### src/rtl/ps2_mouse_ctrl_pkg.sv
// Shared types and protocol constants for the PS/2 mouse sequencer.
// Packet layout follows the standard 3-byte PS/2 stream format.
package ps2_mouse_pkg;

    typedef enum logic [3:0] {
        ST_TX_RST,
        ST_ACK1,
        ST_BAT,
        ST_ID,
        ST_TX_EN,
        ST_ACK2,
        ST_S0,
        ST_S1,
        ST_S2,
        ST_FAIL
    } mouse_state_t;

    localparam logic [7:0] CMD_RESET  = 8'hFF;
    localparam logic [7:0] CMD_ENABLE = 8'hF4;
    localparam logic [7:0] RSP_ACK    = 8'hFA;
    localparam logic [7:0] RSP_BAT_OK = 8'hAA;
    localparam logic [7:0] RSP_ID     = 8'h00;

    typedef struct packed {
        logic       y_ovf;
        logic       x_ovf;
        logic       y_sign;
        logic       x_sign;
        logic       sync;
        logic [2:0] btn;
    } pkt_hdr_t;

    typedef struct packed {
        pkt_hdr_t   hdr;
        logic [7:0] x;
        logic [7:0] y;
    } mouse_packet_t;

    // Byte the device must answer with while the FSM waits in an init state.
    function automatic logic [7:0] init_rsp(mouse_state_t s);
        case (s)
            ST_BAT:  return RSP_BAT_OK;
            ST_ID:   return RSP_ID;
            default: return RSP_ACK;
        endcase
    endfunction

endpackage

### src/rtl/ps2_mouse_ctrl_if.sv
// Transceiver handshake and packet/cursor outputs of the mouse sequencer.
interface ps2_mouse_ctrl_if;
    logic       rx_done_tick;
    logic [7:0] rx_data;
    logic       tx_idle;
    logic       tx_done_tick;
    logic       wr_ps2;
    logic [7:0] tx_data;
    logic       ready;
    logic       init_fail;
    logic       pkt_valid;
    logic [2:0] pkt_btn;
    logic [8:0] pkt_dx;
    logic [8:0] pkt_dy;
    logic [9:0] cursor_x;
    logic [9:0] cursor_y;

    modport master (
        input  rx_done_tick, rx_data, tx_idle, tx_done_tick,
        output wr_ps2, tx_data, ready, init_fail,
               pkt_valid, pkt_btn, pkt_dx, pkt_dy, cursor_x, cursor_y
    );

    modport slave (
        output rx_done_tick, rx_data, tx_idle, tx_done_tick,
        input  wr_ps2, tx_data, ready, init_fail,
               pkt_valid, pkt_btn, pkt_dx, pkt_dy, cursor_x, cursor_y
    );
endinterface

### src/rtl/ps2_mouse_ctrl_cursor.sv
// Screen-clamped cursor accumulator; starts centred and saturates at the edges.
module ps2_mouse_cursor #(
    parameter int unsigned X_MAX = 639,
    parameter int unsigned Y_MAX = 479
) (
    input  logic       clk,
    input  logic       rst,
    input  logic       upd_i,
    input  logic [8:0] dx_i,
    input  logic [8:0] dy_i,
    input  logic       x_ovf_i,
    input  logic       y_ovf_i,
    output logic [9:0] x_o,
    output logic [9:0] y_o
);
    localparam logic signed [11:0] XM = 12'(X_MAX);
    localparam logic signed [11:0] YM = 12'(Y_MAX);

    logic [9:0] x_q, x_d, y_q, y_d;
    logic signed [11:0] dx_eff, dy_eff, x_sum, y_sum;

    assign dx_eff = x_ovf_i ? 12'sd0 : {{3{dx_i[8]}}, dx_i};
    assign dy_eff = y_ovf_i ? 12'sd0 : {{3{dy_i[8]}}, dy_i};
    assign x_sum  = $signed({2'b00, x_q}) + dx_eff;
    // PS/2 reports +y as upward, screen y grows downward.
    assign y_sum  = $signed({2'b00, y_q}) - dy_eff;

    always_comb begin
        x_d = x_q;
        y_d = y_q;
        if (upd_i) begin
            if (x_sum[11])      x_d = '0;
            else if (x_sum > XM) x_d = XM[9:0];
            else                 x_d = x_sum[9:0];
            if (y_sum[11])      y_d = '0;
            else if (y_sum > YM) y_d = YM[9:0];
            else                 y_d = y_sum[9:0];
        end
    end

    always_ff @(posedge clk or posedge rst) begin
        if (rst) begin
            x_q <= 10'((X_MAX + 1) / 2);
            y_q <= 10'((Y_MAX + 1) / 2);
        end else begin
            x_q <= x_d;
            y_q <= y_d;
        end
    end

    assign x_o = x_q;
    assign y_o = y_q;
endmodule

### src/rtl/ps2_mouse_ctrl.sv
// PS/2 mouse sequencer: reset/enable handshake with timeout and retry,
// then 3-byte stream packet assembly feeding the cursor accumulator.
module ps2_mouse_ctrl
    import ps2_mouse_pkg::*;
#(
    parameter int unsigned TIMEOUT_CYCLES = 2_500_000,
    parameter int unsigned MAX_RETRIES    = 3,
    parameter int unsigned X_MAX          = 639,
    parameter int unsigned Y_MAX          = 479
) (
    input logic             clk,
    input logic             rst,
    ps2_mouse_ctrl_if.master bus
);
    localparam int unsigned     TW       = $clog2(TIMEOUT_CYCLES + 1);
    localparam int unsigned     RW       = $clog2(MAX_RETRIES + 1);
    localparam logic [TW-1:0]   TMO_LAST = TW'(TIMEOUT_CYCLES - 1);
    localparam logic [RW-1:0]   LAST_TRY = RW'(MAX_RETRIES - 1);

    mouse_state_t  state_q, state_d;
    logic [TW-1:0] tmo_q, tmo_d;
    logic [RW-1:0] retry_q, retry_d;
    logic          sent_q, sent_d;
    logic          wr_q, wr_d;
    logic [7:0]    txd_q, txd_d;
    logic [7:0]    b0_q, b0_d, b1_q, b1_d;
    logic          pv_q;
    logic [2:0]    btn_q;
    logic [8:0]    dx_q, dy_q;
    logic          enter, bad, upd, counting, tmo_exp;
    mouse_packet_t pkt_w;

    assign pkt_w    = {b0_q, b1_q, bus.rx_data};
    assign counting = !(state_q inside {ST_S0, ST_FAIL});
    assign tmo_exp  = counting && (tmo_q == TMO_LAST);

    always_comb begin
        state_d = state_q;
        retry_d = retry_q;
        sent_d  = sent_q;
        wr_d    = 1'b0;
        txd_d   = txd_q;
        b0_d    = b0_q;
        b1_d    = b1_q;
        enter   = 1'b0;
        bad     = 1'b0;
        upd     = 1'b0;
        case (state_q)
            ST_TX_RST, ST_TX_EN: begin
                if (bus.tx_idle && !sent_q) begin
                    wr_d   = 1'b1;
                    sent_d = 1'b1;
                    txd_d  = (state_q == ST_TX_RST) ? CMD_RESET : CMD_ENABLE;
                end
                // Completion beats a coincident timeout.
                if (bus.tx_done_tick) begin
                    state_d = (state_q == ST_TX_RST) ? ST_ACK1 : ST_ACK2;
                    enter   = 1'b1;
                end else if (tmo_exp) begin
                    bad = 1'b1;
                end
            end
            ST_ACK1, ST_BAT, ST_ID, ST_ACK2: begin
                if (bus.rx_done_tick) begin
                    if (bus.rx_data == init_rsp(state_q)) begin
                        enter = 1'b1;
                        case (state_q)
                            ST_ACK1: state_d = ST_BAT;
                            ST_BAT:  state_d = ST_ID;
                            ST_ID:   state_d = ST_TX_EN;
                            default: state_d = ST_S0;
                        endcase
                    end else begin
                        bad = 1'b1;
                    end
                end else if (tmo_exp) begin
                    bad = 1'b1;
                end
            end
            ST_S0: begin
                // Bytes without the sync bit cannot start a packet; drop them.
                if (bus.rx_done_tick && bus.rx_data[3]) begin
                    b0_d    = bus.rx_data;
                    state_d = ST_S1;
                    enter   = 1'b1;
                end
            end
            ST_S1: begin
                if (bus.rx_done_tick) begin
                    b1_d    = bus.rx_data;
                    state_d = ST_S2;
                    enter   = 1'b1;
                end else if (tmo_exp) begin
                    state_d = ST_S0;
                    enter   = 1'b1;
                end
            end
            ST_S2: begin
                if (bus.rx_done_tick) begin
                    upd     = pkt_w.hdr.sync;
                    state_d = ST_S0;
                    enter   = 1'b1;
                end else if (tmo_exp) begin
                    state_d = ST_S0;
                    enter   = 1'b1;
                end
            end
            default: ;
        endcase
        if (bad) begin
            enter   = 1'b1;
            retry_d = retry_q + RW'(1);
            state_d = (retry_q >= LAST_TRY) ? ST_FAIL : ST_TX_RST;
        end
        if (enter) sent_d = 1'b0;
    end

    assign tmo_d = enter ? '0 : (counting ? tmo_q + TW'(1) : tmo_q);

    always_ff @(posedge clk or posedge rst) begin
        if (rst) begin
            state_q <= ST_TX_RST;
            tmo_q   <= '0;
            retry_q <= '0;
            sent_q  <= 1'b0;
            wr_q    <= 1'b0;
            txd_q   <= '0;
            b0_q    <= '0;
            b1_q    <= '0;
            pv_q    <= 1'b0;
            btn_q   <= '0;
            dx_q    <= '0;
            dy_q    <= '0;
        end else begin
            state_q <= state_d;
            tmo_q   <= tmo_d;
            retry_q <= retry_d;
            sent_q  <= sent_d;
            wr_q    <= wr_d;
            txd_q   <= txd_d;
            b0_q    <= b0_d;
            b1_q    <= b1_d;
            pv_q    <= upd;
            if (upd) begin
                btn_q <= pkt_w.hdr.btn;
                dx_q  <= {pkt_w.hdr.x_sign, pkt_w.x};
                dy_q  <= {pkt_w.hdr.y_sign, pkt_w.y};
            end
        end
    end

    ps2_mouse_cursor #(
        .X_MAX(X_MAX),
        .Y_MAX(Y_MAX)
    ) u_cursor (
        .clk    (clk),
        .rst    (rst),
        .upd_i  (upd),
        .dx_i   ({pkt_w.hdr.x_sign, pkt_w.x}),
        .dy_i   ({pkt_w.hdr.y_sign, pkt_w.y}),
        .x_ovf_i(pkt_w.hdr.x_ovf),
        .y_ovf_i(pkt_w.hdr.y_ovf),
        .x_o    (bus.cursor_x),
        .y_o    (bus.cursor_y)
    );

    assign bus.wr_ps2    = wr_q;
    assign bus.tx_data   = txd_q;
    assign bus.ready     = state_q inside {ST_S0, ST_S1, ST_S2};
    assign bus.init_fail = (state_q == ST_FAIL);
    assign bus.pkt_valid = pv_q;
    assign bus.pkt_btn   = btn_q;
    assign bus.pkt_dx    = dx_q;
    assign bus.pkt_dy    = dy_q;
endmodule

### src/flat_wrapper.sv
// flat-port wrapper written by rule: the top's interface ports become plain ports
module ps2_mouse_ctrl_flat import ps2_mouse_pkg::*;
#(
    parameter int unsigned TIMEOUT_CYCLES = 2_500_000,
    parameter int unsigned MAX_RETRIES    = 3,
    parameter int unsigned X_MAX          = 639,
    parameter int unsigned Y_MAX          = 479
)
  (clk, rst, bus_rx_done_tick, bus_rx_data, bus_tx_idle, bus_tx_done_tick, bus_wr_ps2, bus_tx_data, bus_ready, bus_init_fail, bus_pkt_valid, bus_pkt_btn, bus_pkt_dx, bus_pkt_dy, bus_cursor_x, bus_cursor_y);
  ps2_mouse_ctrl_if bus_i ();
  input logic clk;
  input logic rst;
  input wire logic [$bits(bus_i.rx_done_tick)-1:0] bus_rx_done_tick;
  input wire logic [$bits(bus_i.rx_data)-1:0] bus_rx_data;
  input wire logic [$bits(bus_i.tx_idle)-1:0] bus_tx_idle;
  input wire logic [$bits(bus_i.tx_done_tick)-1:0] bus_tx_done_tick;
  output wire logic [$bits(bus_i.wr_ps2)-1:0] bus_wr_ps2;
  output wire logic [$bits(bus_i.tx_data)-1:0] bus_tx_data;
  output wire logic [$bits(bus_i.ready)-1:0] bus_ready;
  output wire logic [$bits(bus_i.init_fail)-1:0] bus_init_fail;
  output wire logic [$bits(bus_i.pkt_valid)-1:0] bus_pkt_valid;
  output wire logic [$bits(bus_i.pkt_btn)-1:0] bus_pkt_btn;
  output wire logic [$bits(bus_i.pkt_dx)-1:0] bus_pkt_dx;
  output wire logic [$bits(bus_i.pkt_dy)-1:0] bus_pkt_dy;
  output wire logic [$bits(bus_i.cursor_x)-1:0] bus_cursor_x;
  output wire logic [$bits(bus_i.cursor_y)-1:0] bus_cursor_y;
  assign bus_i.rx_done_tick = bus_rx_done_tick;
  assign bus_i.rx_data = bus_rx_data;
  assign bus_i.tx_idle = bus_tx_idle;
  assign bus_i.tx_done_tick = bus_tx_done_tick;
  assign bus_wr_ps2 = bus_i.wr_ps2;
  assign bus_tx_data = bus_i.tx_data;
  assign bus_ready = bus_i.ready;
  assign bus_init_fail = bus_i.init_fail;
  assign bus_pkt_valid = bus_i.pkt_valid;
  assign bus_pkt_btn = bus_i.pkt_btn;
  assign bus_pkt_dx = bus_i.pkt_dx;
  assign bus_pkt_dy = bus_i.pkt_dy;
  assign bus_cursor_x = bus_i.cursor_x;
  assign bus_cursor_y = bus_i.cursor_y;
  ps2_mouse_ctrl #(.TIMEOUT_CYCLES(TIMEOUT_CYCLES), .MAX_RETRIES(MAX_RETRIES), .X_MAX(X_MAX), .Y_MAX(Y_MAX)) u_core (.clk(clk), .rst(rst), .bus(bus_i));
endmodule
### config.mk
export PLATFORM = asap7
export DESIGN_NAME = ps2_mouse_ctrl_flat
export DESIGN_NICKNAME = d
export VERILOG_FILES = /design/src/rtl/ps2_mouse_ctrl_pkg.sv /design/src/rtl/ps2_mouse_ctrl_if.sv /design/src/rtl/ps2_mouse_ctrl_cursor.sv /design/src/rtl/ps2_mouse_ctrl.sv /design/src/flat_wrapper.sv
export SDC_FILE = /design/constraint.sdc
export NUM_CORES = 1
export LEC_CHECK = 0
export CAP_MARGIN = 20
export CORE_MARGIN = 1.2
export CORE_UTILIZATION = 40
export CORNER = BC
export CTS_BUF_LIST = BUFx4_ASAP7_75t_R BUFx8_ASAP7_75t_R BUFx16f_ASAP7_75t_R
export CTS_CLUSTER_SIZE = 16
export DETAILED_ROUTE_END_ITERATION = 6
export DONT_BUFFER_PORTS = 1
export HOLD_SLACK_MARGIN = 12.0
export PLACE_DENSITY = 0.66
export RECOVER_POWER = 25
export SYNTH_ARGS = -nofsm -noshare
export SYNTH_HDL_FRONTEND = slang
export SYNTH_HIERARCHICAL = 1
export SYNTH_MINIMUM_KEEP_SIZE = 0
export SYNTH_SLANG_ARGS = --single-unit
### constraint.sdc
# times in ps, capacitances in fF
create_clock -name clk -period 390 [get_ports clk]
set_input_delay 19.5 -clock clk [delete_from_list [all_inputs] [get_ports clk]]
set_output_delay 19.5 -clock clk [all_outputs]
set_load 0.5 [all_outputs]
==> results of run 1 <==
layer usage:
layer / routed length, um / track usage / vias to the layer above
M1: - / - / 2443
M2: 774 / 0.176 / 3661
M3: 968 / 0.149 / 308
M4: 166 / 0.0255 / 46
M5: 35 / 0.0127 / 0
M6: 0 / 0 / 0
M7: 0 / 0 / -
power by group:
part,internal [mW],total [mW],switching (mW)
clock network,0.0843,0.206,0.122
logic,0.709,1.36,0.650
registers,0.482,0.609,0.127
total,1.28,2.17,0.899
worst reg2reg max path: cells and delay by family (launching register included):
kind,cells,stage delay [ps]
fa+ha+maj,1,23
compound gates,6,128
flops,1,41
buf+inv,3,66
simple gates,2,60
sequential cells by signal, indices dropped and copies added (netlist names), 2 cells and up:
name	flops
u_core/b1_q	8
u_core/b0_q	8
u_core/u_cursor/y_o	9
u_core/retry_q	2
u_core/bus.pkt_btn	3
u_core/bus.tx_data	2
u_core/tmo_q	22
u_core/u_cursor/x_o	10
u_core/bus.pkt_dx	9
u_core/bus.pkt_dy	9
u_core/state_q	4
placed cells by master, fill, tap and decap left out, drive strengths merged:
cell type,n
XOR2,9
NOR2,18
OR4,11
TIEHI,89
OAI21,20
NAND2,48
AND2,41
OA21,55
AOI211,4
XNOR2,34
OA31,8
OR3,19
AO221,4
MAJ,2
AO21,41
TIELO,1
AOI22,1
AOI221,2
FA,2
AND3,30
OAI22,2
OA22,2
OA211,19
AO32,6
NOR3,4
AOI21,6
AO211,4
NAND3,1
OR5,8
OR2,31
AO31,5
AND4,12
AND5,4
BUF,68
DFFASRHQN,89
AO22,9
INV,90
cell type report:
cell class | instances | area [um^2] | area share
inverter | 86 | 3.98 | 0.0387
clock buffer | 11 | 1.27 | 0.0123
sequential | 89 | 33.7 | 0.328
multi-input combinational | 462 | 52.0 | 0.506
timing repair buffer | 57 | 4.32 | 0.0420
clock inverter | 4 | 0.335 | 0.00326
tap | 112 | 3.27 | 0.0317
tie | 90 | 3.94 | 0.0383
final timing paths:
path                                               end  cells past startpoint           start  slack (ps)
worst max-delay path            u_core/u_cursor/x_o[1]                     12  u_core/b0_q[6]          61
worst max register to register  u_core/u_cursor/x_o[1]                     12  u_core/b0_q[6]          61
max in group asynchronous        u_core/bus.tx_data[3]                      4             rst         216
worst min-delay path                    u_core/b1_q[1]                      4  bus_rx_data[1]          15
min in group asynchronous       u_core/u_cursor/y_o[7]                      5             rst          22
worst min register to register    u_core/bus.pkt_dx[8]                      2  u_core/b0_q[4]          47
metrics by stage:
step | util | hold WS, ps | setup WS, ps
finish | 0.445 | 14.7 | 60.8
detailed placement | 0.423 | 25.8 | 68.6
global route | 0.445 | 12.6 | 49.0
CTS | 0.445 | 12.4 | 64.7
global placement | 0.423 | 25.7 | 71.5
floorplan | - | 24.4 | 40.7
logic make-up after synthesis:
logic type / Yosys count
adders and majority gates: 4
other: 3
buffers and inverters: 131
DFF: 89
xor gates and xnor gates: 43
and+or+nand+nor: 227
AOI/OAI and AO/OA: 188
==> flow_results.org, run 1 <==
** Status
- The run finished, with violations left.
- The checks that failed: max-capacitance violations, max-slew violations.

** Setup path
- Worst setup path class :: reg -> reg
- Max incr delay on CP :: 41 ps
- The slowest stage of the critical path is the DFFASRHQNx1 cell.
- Critical path data arrival time :: 366 ps
- The most numerous cell type found on the critical path is INVx1.
- Traced cell by cell, the critical path runs through INVx1, INVx2, AND2x2, FAx1, INVx1, OA211x2, AO21x1, AOI22x1, OAI21x1, AOI211x1, OR2x2, OA31x2.
- The kind of cell with the highest combined delay along the critical path is compound AO/OA/AOI/OAI gates.
- STA classifies the critical path startpoint as a flop.
- Critical Path End Type :: flop
- For the worst setup path, the data required time is 426 ps.
- Maximum fanout along the worst path :: 14
- Together, buffers and inverters on the worst path number 3.

** Timing
- Max Transition Viols Final :: 71
- Setup violations remaining at the end of the flow were counted as 0.
- Static timing analysis puts the maximum clock frequency at about 3000 MHz.
- After routing, the total negative slack on setup checks comes to 0 ps.
- Counting I/O delays and the setup requirement, the final critical path takes 329 ps.
- Worst clock skew :: 4.08 ps
- Measured against its own limit, the worst slew margin works out to -0.400.
- At the pin with the least slew margin, the transition time is 448 ps.
- Setup repair after global routing left no endpoint under its margin.
- Of the available clock period, the critical path in the final layout requires 0.844.
- The total count of hold-check failures in the final report came to 0.

** Place
- Routability congestion estimate from global placement :: 0.557
- Detailed Place HPWL :: 1350 um
- Input and output buffers added on the ports amount to 0.
- Including well taps, the total number of placed cells is 846.
- Placed Instance Area :: 97.6 um^2

** Flow run
- Max-cap violations in this run came to 1.

** Finish
- In the final layout, the share of cells above drive strength 1 is 0.379.
- Non-filler instance count after layout :: 911
- From synthesis to final layout, the design area changed by 9.36%.
- The filler cells instantiated in the layout total 1166.
- Final cell area excluding filler cells :: 103 um^2
- N_diodes :: 0
- The net count of the finished layout is 810.

** Synthesis
- The compound-gate portion of the synthesized area is 0.241.
- Combinational family with the most area after synthesis :: compound AO/OA/AOI/OAI gates
- Of the total synthesized cell area, the portion taken by XOR and XNOR cells is 0.0742.
- Post-synthesis adder-cell area fraction :: 0.00713
- The netlist uses 48 different library cells.
- Mean instance size in the synthesized netlist :: 0.137 um^2
- Gate Count Post-Synth :: 685
- The largest total area in the synthesized netlist belongs to DFFASRHQNx1.
- Fraction of registers with async set or reset after synthesis :: 1.00
- During synthesis, Yosys emitted a total of 34 warnings.
- Yosys instantiated no cell more often than DFFASRHQNx1.
- Fraction of the mapped netlist area in simple logic gates :: 0.231
- The share of synthesized area in the top cell type comes to 0.359.
- Most common flop cell mapped by yosys :: DFFASRHQNx1
- Top cell types by occurrence after synthesis :: DFFASRHQNx1, INVx1, OA21x2
- Synthesis-stage register bit count :: slightly below 90
- Post-Synthesis Cell Area :: 94.1 um^2
- Of the synthesized area, sequential elements account for 0.359.
- Most area-consuming cells after synthesis :: DFFASRHQNx1, OA21x2, XNOR2x2, NAND2x1, AND2x2

** Global routing
- The number of global-route vias before repair is 5672.
- Entering global routing, the biggest net connects 71 pins.
- Global route total overflow :: 0
- The first global-routing pass estimated 3060 um of wire.
- For this run, the total global-route usage over all layers was measured as 0.0746.

** Clocking
- Counting the buffers created by CTS gives 9.
- The clock drives 89 sinks.
- The clock reaches the later pin of the worst-skew pair after 50 ps.
- After clock tree synthesis, the setup repair step added 0 buffers.
- Clock edge transition at the registers on the reported setup and hold paths :: 21 ps
- In this run the number of H-tree levels came out at 3.
- Post_cts resized :: 0
- TritonCTS built the clock tree.
- Maximum root-to-sink buffer count :: 2
- Hold buffer count at CTS :: 50
- The tree is rooted in a BUFx4.

** Routing
- In the routed layout, each cell is associated on average with a via count of 7.09.
- Detailed-route wire length per cell :: 2.14 um
- DRT antenna net count :: 0
- Starting DRC count in detailed routing :: 189
- Summing over every cut layer, the via total after detailed routing is 6458.
- In the routed design, unresolved DRC markers number 0.
- The first detailed-routing pass took 4 iterations.
- Total wirelength of the detailed-routed design :: about 1900 um

** Floorplanning
- The core region is 231 um^2.
- Measured along the x axis, the die boundary spans 17.7 um.
- # rows :: 56
- Count of boundary I/O pins :: 66
- The initial utilization of the core area, before any placement, comes to 0.407.
- The floorplan step defined a die boundary enclosing 315 um^2.
- Die boundary height :: 17.7 um

** Power and ir drop
- Design Power :: around 2.2 mW
- Power spread over the standard cell area amounts to 21100 nW/um^2.
- Pleak :: 54.7 nW
- Maximum vdd ir drop :: around 5500 uV

** Worst hold path
- The min-delay analysis places its worst path in the category in -> reg.
No activity file was read; power rests on OpenSTA's default activity.
==> run 2: changes to the inputs <==
- clock period: 390 -> 330 ps (I/O delays scaled with it)
==> run 2 against run 1 <==
The flow now finishes without violations. First-iteration DRC count decreased by 22%. Sequential power increased by 18%. Die area unchanged. Highest routed layer unchanged. Via count increased by 1.1%. Clock-buffer cell count decreased by 2. Largest cell class unchanged. Clock power increased by 9.7%. Non-clock buffer count increased by 8. Wire length decreased by 0.26%. Sequential share of layout area decreased by 0.24 points.
==> flow_results.org, run 2 (synthesis results as in run 1) <==
** Power and ir drop
- Total power divided by cell area :: 24800 nW/um^2 (+17%)
- The overall power after layout is 2.57 mW (+18%).
- The switching component of the power came to 1.07 mW (+20%).
- Part of the total power dissipated in combinational logic :: 0.631 (+0.006)
- Pleak :: 55.3 nW (+1.1%)
- Part of the total power dissipated in sequential elements :: 0.281 (about the same)
- The clock network fraction of total power came to 0.088 (-0.007).
- Maximum vdd ir drop :: 6670 uV (+20%)
- Switching part of the total :: 0.418 (+0.00505)
- The cell-internal power is 1.49 mW (+17%).

** Worst hold path
- Hold Path Depth :: 4 (unchanged)
- The min-delay analysis places its worst path in the category in -> reg.

** Setup path
- The setup slack on the worst flop-to-flop path was 11 ps (-50 ps).
- STA classifies the critical path endpoint as a flop.
- The number of cell instances on the worst register-to-register path came to 12 (unchanged).
- Startpoint kind of the worst setup timing path :: flop
- The data required time at the worst endpoint came to 366 ps (-61 ps).
- The highest fanout seen on the critical path is 7 (-7).
- Worst setup path class :: reg -> reg
- Critical path data arrival time :: 355 ps (-11 ps)

** Finish
- The final core area utilization is 0.449 (+0.00334).
- Final nets :: 818 (+0.99%)
- The filler cell count in the final layout came to 1211 (+3.9%).
- Compared with the post-synthesis result, the final layout area differs by 10.2%.
- Reg area :: 33.7 um^2 (unchanged)
- N_diodes :: 0 (unchanged)
- Non-filler instance count after layout :: 919 (+0.88%)
- The number of flip-flops under the largest register name was 22 (unchanged).
- Fraction of layout cells with a size suffix above 1 :: 0.388 (+0.00863)
- Final cell area excluding filler cells :: 104 um^2 (+0.75%)
- Most frequent cells in the layout :: DFFASRHQNx1, TIEHIx1, INVx1, OA21x2, BUFx2
- The area occupied by multi-input gates came to 52.1 um^2 (+0.11%).
- Counting flops per register, the top entry is u_core/tmo_q.

** Timing
- The number of failing setup endpoints in the final timing report came to 0 (unchanged).
- The worst slew margin relative to its limit is 0.320 (+0.720).
- Total Negative Setup Slacks :: 0 ps (unchanged)
- Final hold viol count :: 0 (unchanged)
- The highest achievable clock rate was 3140 MHz (+3.2%).
- The max-slew violation total from the final report came to 0 (-100%).
- The worst setup skew after layout was 3.88 ps (-0.195 ps).
- The final critical-path share of the clock period was 0.967 (+0.122).
- The final setup slack of the worst path was 11.0 ps (-49.8 ps).
- The final critical delay including setup and external delays was 319 ps (-10.2 ps).
- Unrepaired setup endpoints after global routing :: false
- Actual slew at the worst max-slew pin :: 218 ps (-230 ps)
- The worst hold margin was 14.9 ps (+0.181 ps).

** Global routing
- The number of global-route vias before repair was 5907 (+4.1%).
- Total routing usage reported by global routing :: 0.0747 (about the same)
- The total overflow reported by the global router is 0 (unchanged).
- Global-route wire length before repair :: 3090 um (+0.98%)
- Largest net degree at the start of global routing :: 71 (unchanged)

** Routing
- The initial DRC count came to 147 (-22%).
- DRC :: 0 (unchanged)
- Per-cell via count in the routed design :: 7.10 (+0.20%)
- Detailed-router iteration count before antenna repair :: 3 (-1)
- Number of vias after detailed routing :: 6528 (+1.1%)
- DRT antenna net count :: 0 (unchanged)
- The post-detailed-route wirelength per cell is 2.11 um (-1.1%).
- The total detailed-routing wirelength came to 1940 um (-0.26%).

** Place
- Detailed Place HPWL :: 1350 um (+0.45%)
- The final weighted congestion in routability-driven placement is 0.537 (-3.6%).
- The placed instance area is 98.0 um^2 (+0.39%).
- The count of buffers inserted at the top-level ports came to 0 (unchanged).
- The cell total after placement was 850 (+0.47%).
- The worst setup timing slack at the placement stage was 5.14 ps (-63.4 ps).

** Floorplanning
- Starting density of the core :: 0.407 (unchanged)
- Count of boundary I/O pins :: 66 (unchanged)
- The total number of placement rows is 56 (unchanged).
- The standard cell core area was 231 um^2 (unchanged).
- The die extent in x came to 17.7 um (unchanged).
- Die boundary height :: 17.7 um (unchanged)
- The total die area is 315 um^2 (unchanged).

** Status
- Result of the run :: finished clean

** Clocking
- Clock sink total :: 89 (unchanged)
- The cell sitting at the root of the clock tree is a BUFx4.
- Clock latency of the later-clocked register in the worst-skew pair :: 50 ps (about the same)
- The buffer depth of the longest clock path was 2 (unchanged).
- TritonCTS clock tree :: built
- Number of buffers inserted during clock tree synthesis :: 9 (unchanged)
- The clock slew at the register clock pins of the worst setup and hold paths came to 20 ps (about the same).
- H-tree depth :: 3 (unchanged)

** Flow run
- Max-cap viol count :: 0 (-1)
[run 2: cell count changes in the layout (fill, tap and decap cells not counted), sizes merged]
| cell | delta |
|---|---|
| BUF | +6 |
| CKINVDC | +1 |
| INV | +1 |
[run 2: final cells by class]
type,instances,area share
clock buffer,9,0.00886
clock inverter,6,0.00703
inverter,86,0.0387
multi-input combinational,462,0.503
sequential,89,0.326
tap,112,0.0315
tie,90,0.0380
timing repair buffer,65,0.0478
[run 2: routing by layer]
layer	global-route usage	wire, um
M2	0.174	780
M3	0.149	945
M4	0.0213	161
M5	0.0188	52
M6	0	0
M7	0	0
[run 2: worst max-delay path, cell delays in order, from the launching register on]
cell and delay (ps):
DFFASRHQNx1 42, INVx1 10, INVx1 18, AND2x2 25
FAx1 29, INVx1 17, OA21x2 20, OA211x2 31
OA31x2 21, OA21x2 19, XOR2x2 25, AO31x2 22
AO221x2 25
[run 2: power groups by stage]
| stage | Sequential [mW] | Combinational (mW) | Clock (mW) |
|---|---|---|---|
| 4_1_cts | 0.722 | 1.62 | 0.232 |
| 3_5_place_dp | 0.732 | 1.56 | 0 |
| 5_1_grt | 0.733 | 1.69 | 0.244 |
| 6_report | 0.721 | 1.62 | 0.226 |
| 2_1_floorplan | 0.679 | 1.55 | 0 |
| 3_3_place_gp | 0.732 | 1.55 | 0 |
[run 2: repair_timing]
item / 4_1_cts / 5_1_grt
setup buffers: 0 / 0
endpoints found under the setup margin: 0 / 8
resized for setup: 0 / 1
hold buffers: 53 / 0
endpoints found under the hold margin: 65 / 0
[run 2: final timing paths]
kind | start | to
hold reg to reg | u_core/b0_q[3] | u_core/b0_q[3]
max in group asynchronous | rst | u_core/bus.pkt_dy[3]
setup reg to reg | u_core/b0_q[7] | u_core/u_cursor/y_o[0]
min in group asynchronous | rst | u_core/u_cursor/x_o[8]
hold / removal | bus_rx_data[0] | u_core/u_cursor/y_o[0]
setup / recovery | u_core/b0_q[7] | u_core/u_cursor/y_o[0]
==> run 3: changes to the inputs <==
- GPL_TIMING_DRIVEN: default -> 0
- SYNTH_HIERARCHICAL: 1 -> default
- SYNTH_MINIMUM_KEEP_SIZE: 0 -> default
==> run 3 against run 2 <==
Synthesized cell count is 4.8% lower. Synthesized area is 7.2% lower. Combinational power up 17%. Clock power up 4%. Flip-flop and latch count is the same. Sequential share of layout area increased by 0.92 points. First-iteration DRC count fell by 4.8%. Cell count is 0.33% higher. Critical path depth is 1 lower. Via count rose by 1.4%.
==> flow_results.org, run 3 <==
** Synthesis
- Xor/xnor cell area share of the yosys netlist :: 0.0626 (-0.0116)
- Synth area leader :: DFFASRHQNx1
- Gate Count Post-Synth :: 652 (-4.8%)
- The number of flip-flops and latches in the synthesized netlist is 89 (unchanged).
- Top-area cell type share of the netlist area :: 0.387 (+0.0279)
- Top cell types by occurrence after synthesis :: DFFASRHQNx1, INVx1, OA21x2
- Among all flip-flop cells after synthesis, the most frequent one is DFFASRHQNx1.
- The per-instance average area after synthesis was 0.134 um^2 (-2.5%).
- The adder and majority gate portion of the synthesized area was 0.00919 (+0.00206).
- By area, the combinational part of the netlist is dominated by compound AO/OA/AOI/OAI gates.
- Synth warnings :: 1 (-97%)
- By area the synthesized netlist is led by DFFASRHQNx1, OA21x2, NAND2x1, AO21x1, XNOR2x2.
- Compound-cell area share of the yosys netlist :: 0.234 (-0.00665)
- Number of distinct standard cells referenced by the synthesized netlist :: 43 (-10%)
- The most common cell in the synthesized netlist is DFFASRHQNx1.
- The register area share after synthesis came to 0.387 (+0.0279).
- The total standard cell area after synthesis was 87.3 um^2 (-7.2%).
- The proportion of synthesized flip-flops having asynchronous set or reset is 1.00 (unchanged).
- The fraction of the mapped netlist area in simple logic gates was 0.228 (-0.00306).

** Timing
- The final critical delay including setup and external delays came to 322 ps (+3.16 ps).
- The highest achievable clock rate came to 3100 MHz (-0.98%).
- The number of failing setup endpoints in the final timing report came to 0 (unchanged).
- The total negative setup slack is 0 ps (unchanged).
- Normalized max-slew margin :: 0.530 (+0.210)
- Unrepaired setup endpoints after global routing :: false
- The worst setup skew after layout is 3.94 ps (+0.0610 ps).
- The worst-margin pin slew was 150 ps (-67.2 ps).
- The max-slew violation total from the final report was 0 (unchanged).
- Tcrit/Tclk final :: 0.976 (+0.00958)
- The total count of hold-check failures in the final report came to 0 (unchanged).

** Setup path
- The setup slack on the worst flop-to-flop path was 8 ps (-3 ps).
- Critical Path End Type :: flop
- STA classifies the critical path startpoint as a flop.
- The critical path goes through INVx2, NOR2x1, FAx1, INVx1, AO33x2, AOI221x1, OA31x2, XNOR2x2, OA21x2, OA21x2, AO221x1.
- The critical path's largest stage delay is 51 ps (+9 ps).
- The highest fanout seen on the critical path came to 14 (+7).
- The arrival time of data at the critical path endpoint was 368 ps (+14 ps).
- Critical path required time :: 376 ps (+11 ps)
- Category of cells accounting for the largest share of critical-path delay :: compound AO/OA/AOI/OAI gates
- The slowest stage of the critical path is the DFFASRHQNx1 cell.
- The count of buffering cells on the critical path with inverters included is 2 (-1).
- Cell occurring most often along the worst timing path :: OA21x2
- Worst setup path class :: reg -> reg

** Floorplanning
- Count of boundary I/O pins :: 66 (unchanged)
- Placeable core area :: 214 um^2 (-7.3%)
- The initial core utilization was 0.408 (+0.000428).
- Area of the die :: 295 um^2 (-6.3%)
- The total number of placement rows is 54 (-3.6%).
- The die extent in x is 17.2 um (-3.2%).
- The die boundary height was 17.2 um (-3.2%).

** Routing
- Total wirelength of the detailed-routed design :: 1980 um (+2.2%)
- DRT antenna net count :: 0 (unchanged)
- The post-detailed-route via-to-cell ratio is 7.18 (+1.0%).
- Detail Route M3 WL :: 963 um (+1.9%)
- The initial DRC count came to 140 (-4.8%).
- The total routed wire length on the M2 layer is 780 um (unchanged).
- The M4 layer wire length in the routed design came to 194 um (+20%).
- Number of vias after detailed routing :: 6617 (+1.4%)
- DRC :: 0 (unchanged)
- The post-detailed-route wirelength per cell came to 2.15 um (+1.8%).
- The length of the first detailed-routing pass in iterations came to 4 (+1).

** Finish
- Final cell area excluding filler cells :: 101 um^2 (-2.8%)
- The sequential cell area was 33.7 um^2 (unchanged).
- Number of fill cells :: 1147 (-5.3%)
- Non-filler instance count after layout :: 922 (+0.33%)
- The fraction of layout cells with a size suffix above 1 came to 0.356 (-0.0316).
- Counting flops per register, the top entry is u_core.tmo_q.
- Final nets :: 824 (+0.73%)
- N_diodes :: 0 (unchanged)
- Number of flip-flops under the largest register name :: 22 (unchanged)
- Most frequent cells in the layout :: DFFASRHQNx1, TIEHIx1, BUFx2, INVx1, OA21x2
- Compared with the post-synthesis result, the final layout area differs by 15.5%.
- Area of the multi-input gates :: 46.8 um^2 (-10%)

** Clocking
- The total clock sinks was 89 (unchanged).
- TritonCTS built the clock tree.
- Maximum root-to-sink buffer count :: 2 (unchanged)
- The insertion delay of the later-clocked pin in the worst-skew pair was 51 ps (about the same).
- The cell sitting at the root of the clock tree is a BUFx4.
- The H-tree depth was 3 (unchanged).
- The clock slew at the register clock pins of the worst setup and hold paths was 22 ps (+2 ps).
- The total CTS buffers was 9 (unchanged).

** Worst hold path
- The worst hold path belongs to the class in -> async.

** Global routing
- Largest net degree at the start of global routing :: 42 (-41%)
- Global-route wire length before repair :: 3040 um (-1.4%)
- The combined global-route utilization of all metal layers is 0.0801 (+0.00547).
- Global route total overflow :: 0 (unchanged)
- The number of global-route vias before repair came to 5796 (-1.9%).

** Place
- Buffers on Ports :: 0 (unchanged)
- Placed Instance Area :: 95.1 um^2 (-3.0%)
- The placed wire-length estimate after detailed placement was 1410 um (+4.0%).
- The cell total after placement came to 850 (unchanged).
- The final weighted congestion in routability-driven placement was 0.567 (+5.5%).

** Power and ir drop
- The power density over cell area is 28100 nW/um^2 (+13%).
- The leakage power of the design is 53.3 nW (-3.6%).
- The overall power after layout is 2.83 mW (+10%).
- The maximum resistive drop on vdd was 7990 uV (+20%).

** Flow run
- Max-cap viol count :: 0 (unchanged)

** Status
- The run finished with clean final reports.
==> run 3: cell types whose count changed after synthesis, moves of 8 or more <==
cell	previous run	this run
AO221x1	2	12
NAND2x1	48	58
AND3x1	19	35
OR2x2	31	15
BUFx6f	10	0
OA211x2	19	6
INVx2	10	0
BUFx3	10	2
BUFx2	24	45
==> run 3: per-layer routing <==
metal / share of wire / global-route usage
M2: 0.39 / 0.194
M3: 0.49 / 0.156
M4: 0.098 / 0.0228
M5: 0.022 / 0.0182
M6: 0 / 0
M7: 0 / 0
==> run 3: worst paths after layout <==
check                               start                      to  cells past startpoint
max                        u_core.b0_q[6]  u_core.u_cursor.x_o[1]                     11
min                                   rst    u_core.bus.pkt_dx[2]                      5
max reg2reg                u_core.b0_q[6]  u_core.u_cursor.x_o[1]                     11
min reg2reg                u_core.b0_q[3]          u_core.b0_q[3]                      1
max in group asynchronous             rst  u_core.u_cursor.y_o[4]                      6
min in group clk           bus_rx_data[3]    u_core.bus.pkt_dy[3]                      5
==> run 3: repair_timing <==
| item | in CTS | in global routing |
|---|---|---|
| endpoints found under the hold margin | 107 | 0 |
| setup buffers | 11 | 6 |
| gates resized for setup | 9 | 2 |
| hold buffers | 42 | 0 |
| setup endpoints to repair | 19 | 8 |
| pin swaps | 8 | 4 |
==> run 3: power breakdown <==
part           internal, mW  total [mW]  switching (mW)
Clock                0.0838       0.236           0.152
Combinational         0.986        1.89           0.903
Sequential            0.586       0.704           0.118
==> run 3: metrics by stage <==
step                hold slack (ps)  setup slack, ps  utilization
floorplan                      18.4            -11.2            -
global placement               19.3            -45.0        0.441
detailed placement             20.2            -43.4        0.444
CTS                            12.4             2.65        0.471
global route                   12.2            0.387        0.471
finish                         12.5             7.86        0.471
==> run 3: area by class of cell <==
type	count	area share
Clock inverter	6	0.00506
Inverter	77	0.0338
Tie cell	90	0.0391
Timing Repair Buffer	61	0.0472
Clock buffer	10	0.0101
Multi-Input combinational cell	437	0.464
Tap cell	108	0.0312
Buffer	44	0.0343
Sequential cell	89	0.335
==> run 3: kinds of logic (layout without fill, tap and decap cells) <==
logic type      Yosys count  count (layout)
flops                    89              89
fa+ha+maj                 5               5
other cells               2              90
simple gates            218             218
compound gates          180             180
xor+xnor                 34              34
buf+inv                 124             198
==> run 3: tightest hold or removal path, stage by stage <==
cell and delay (ps):
BUFx2 10, BUFx2 12, BUFx2 12, INVx1 6
BUFx2 33
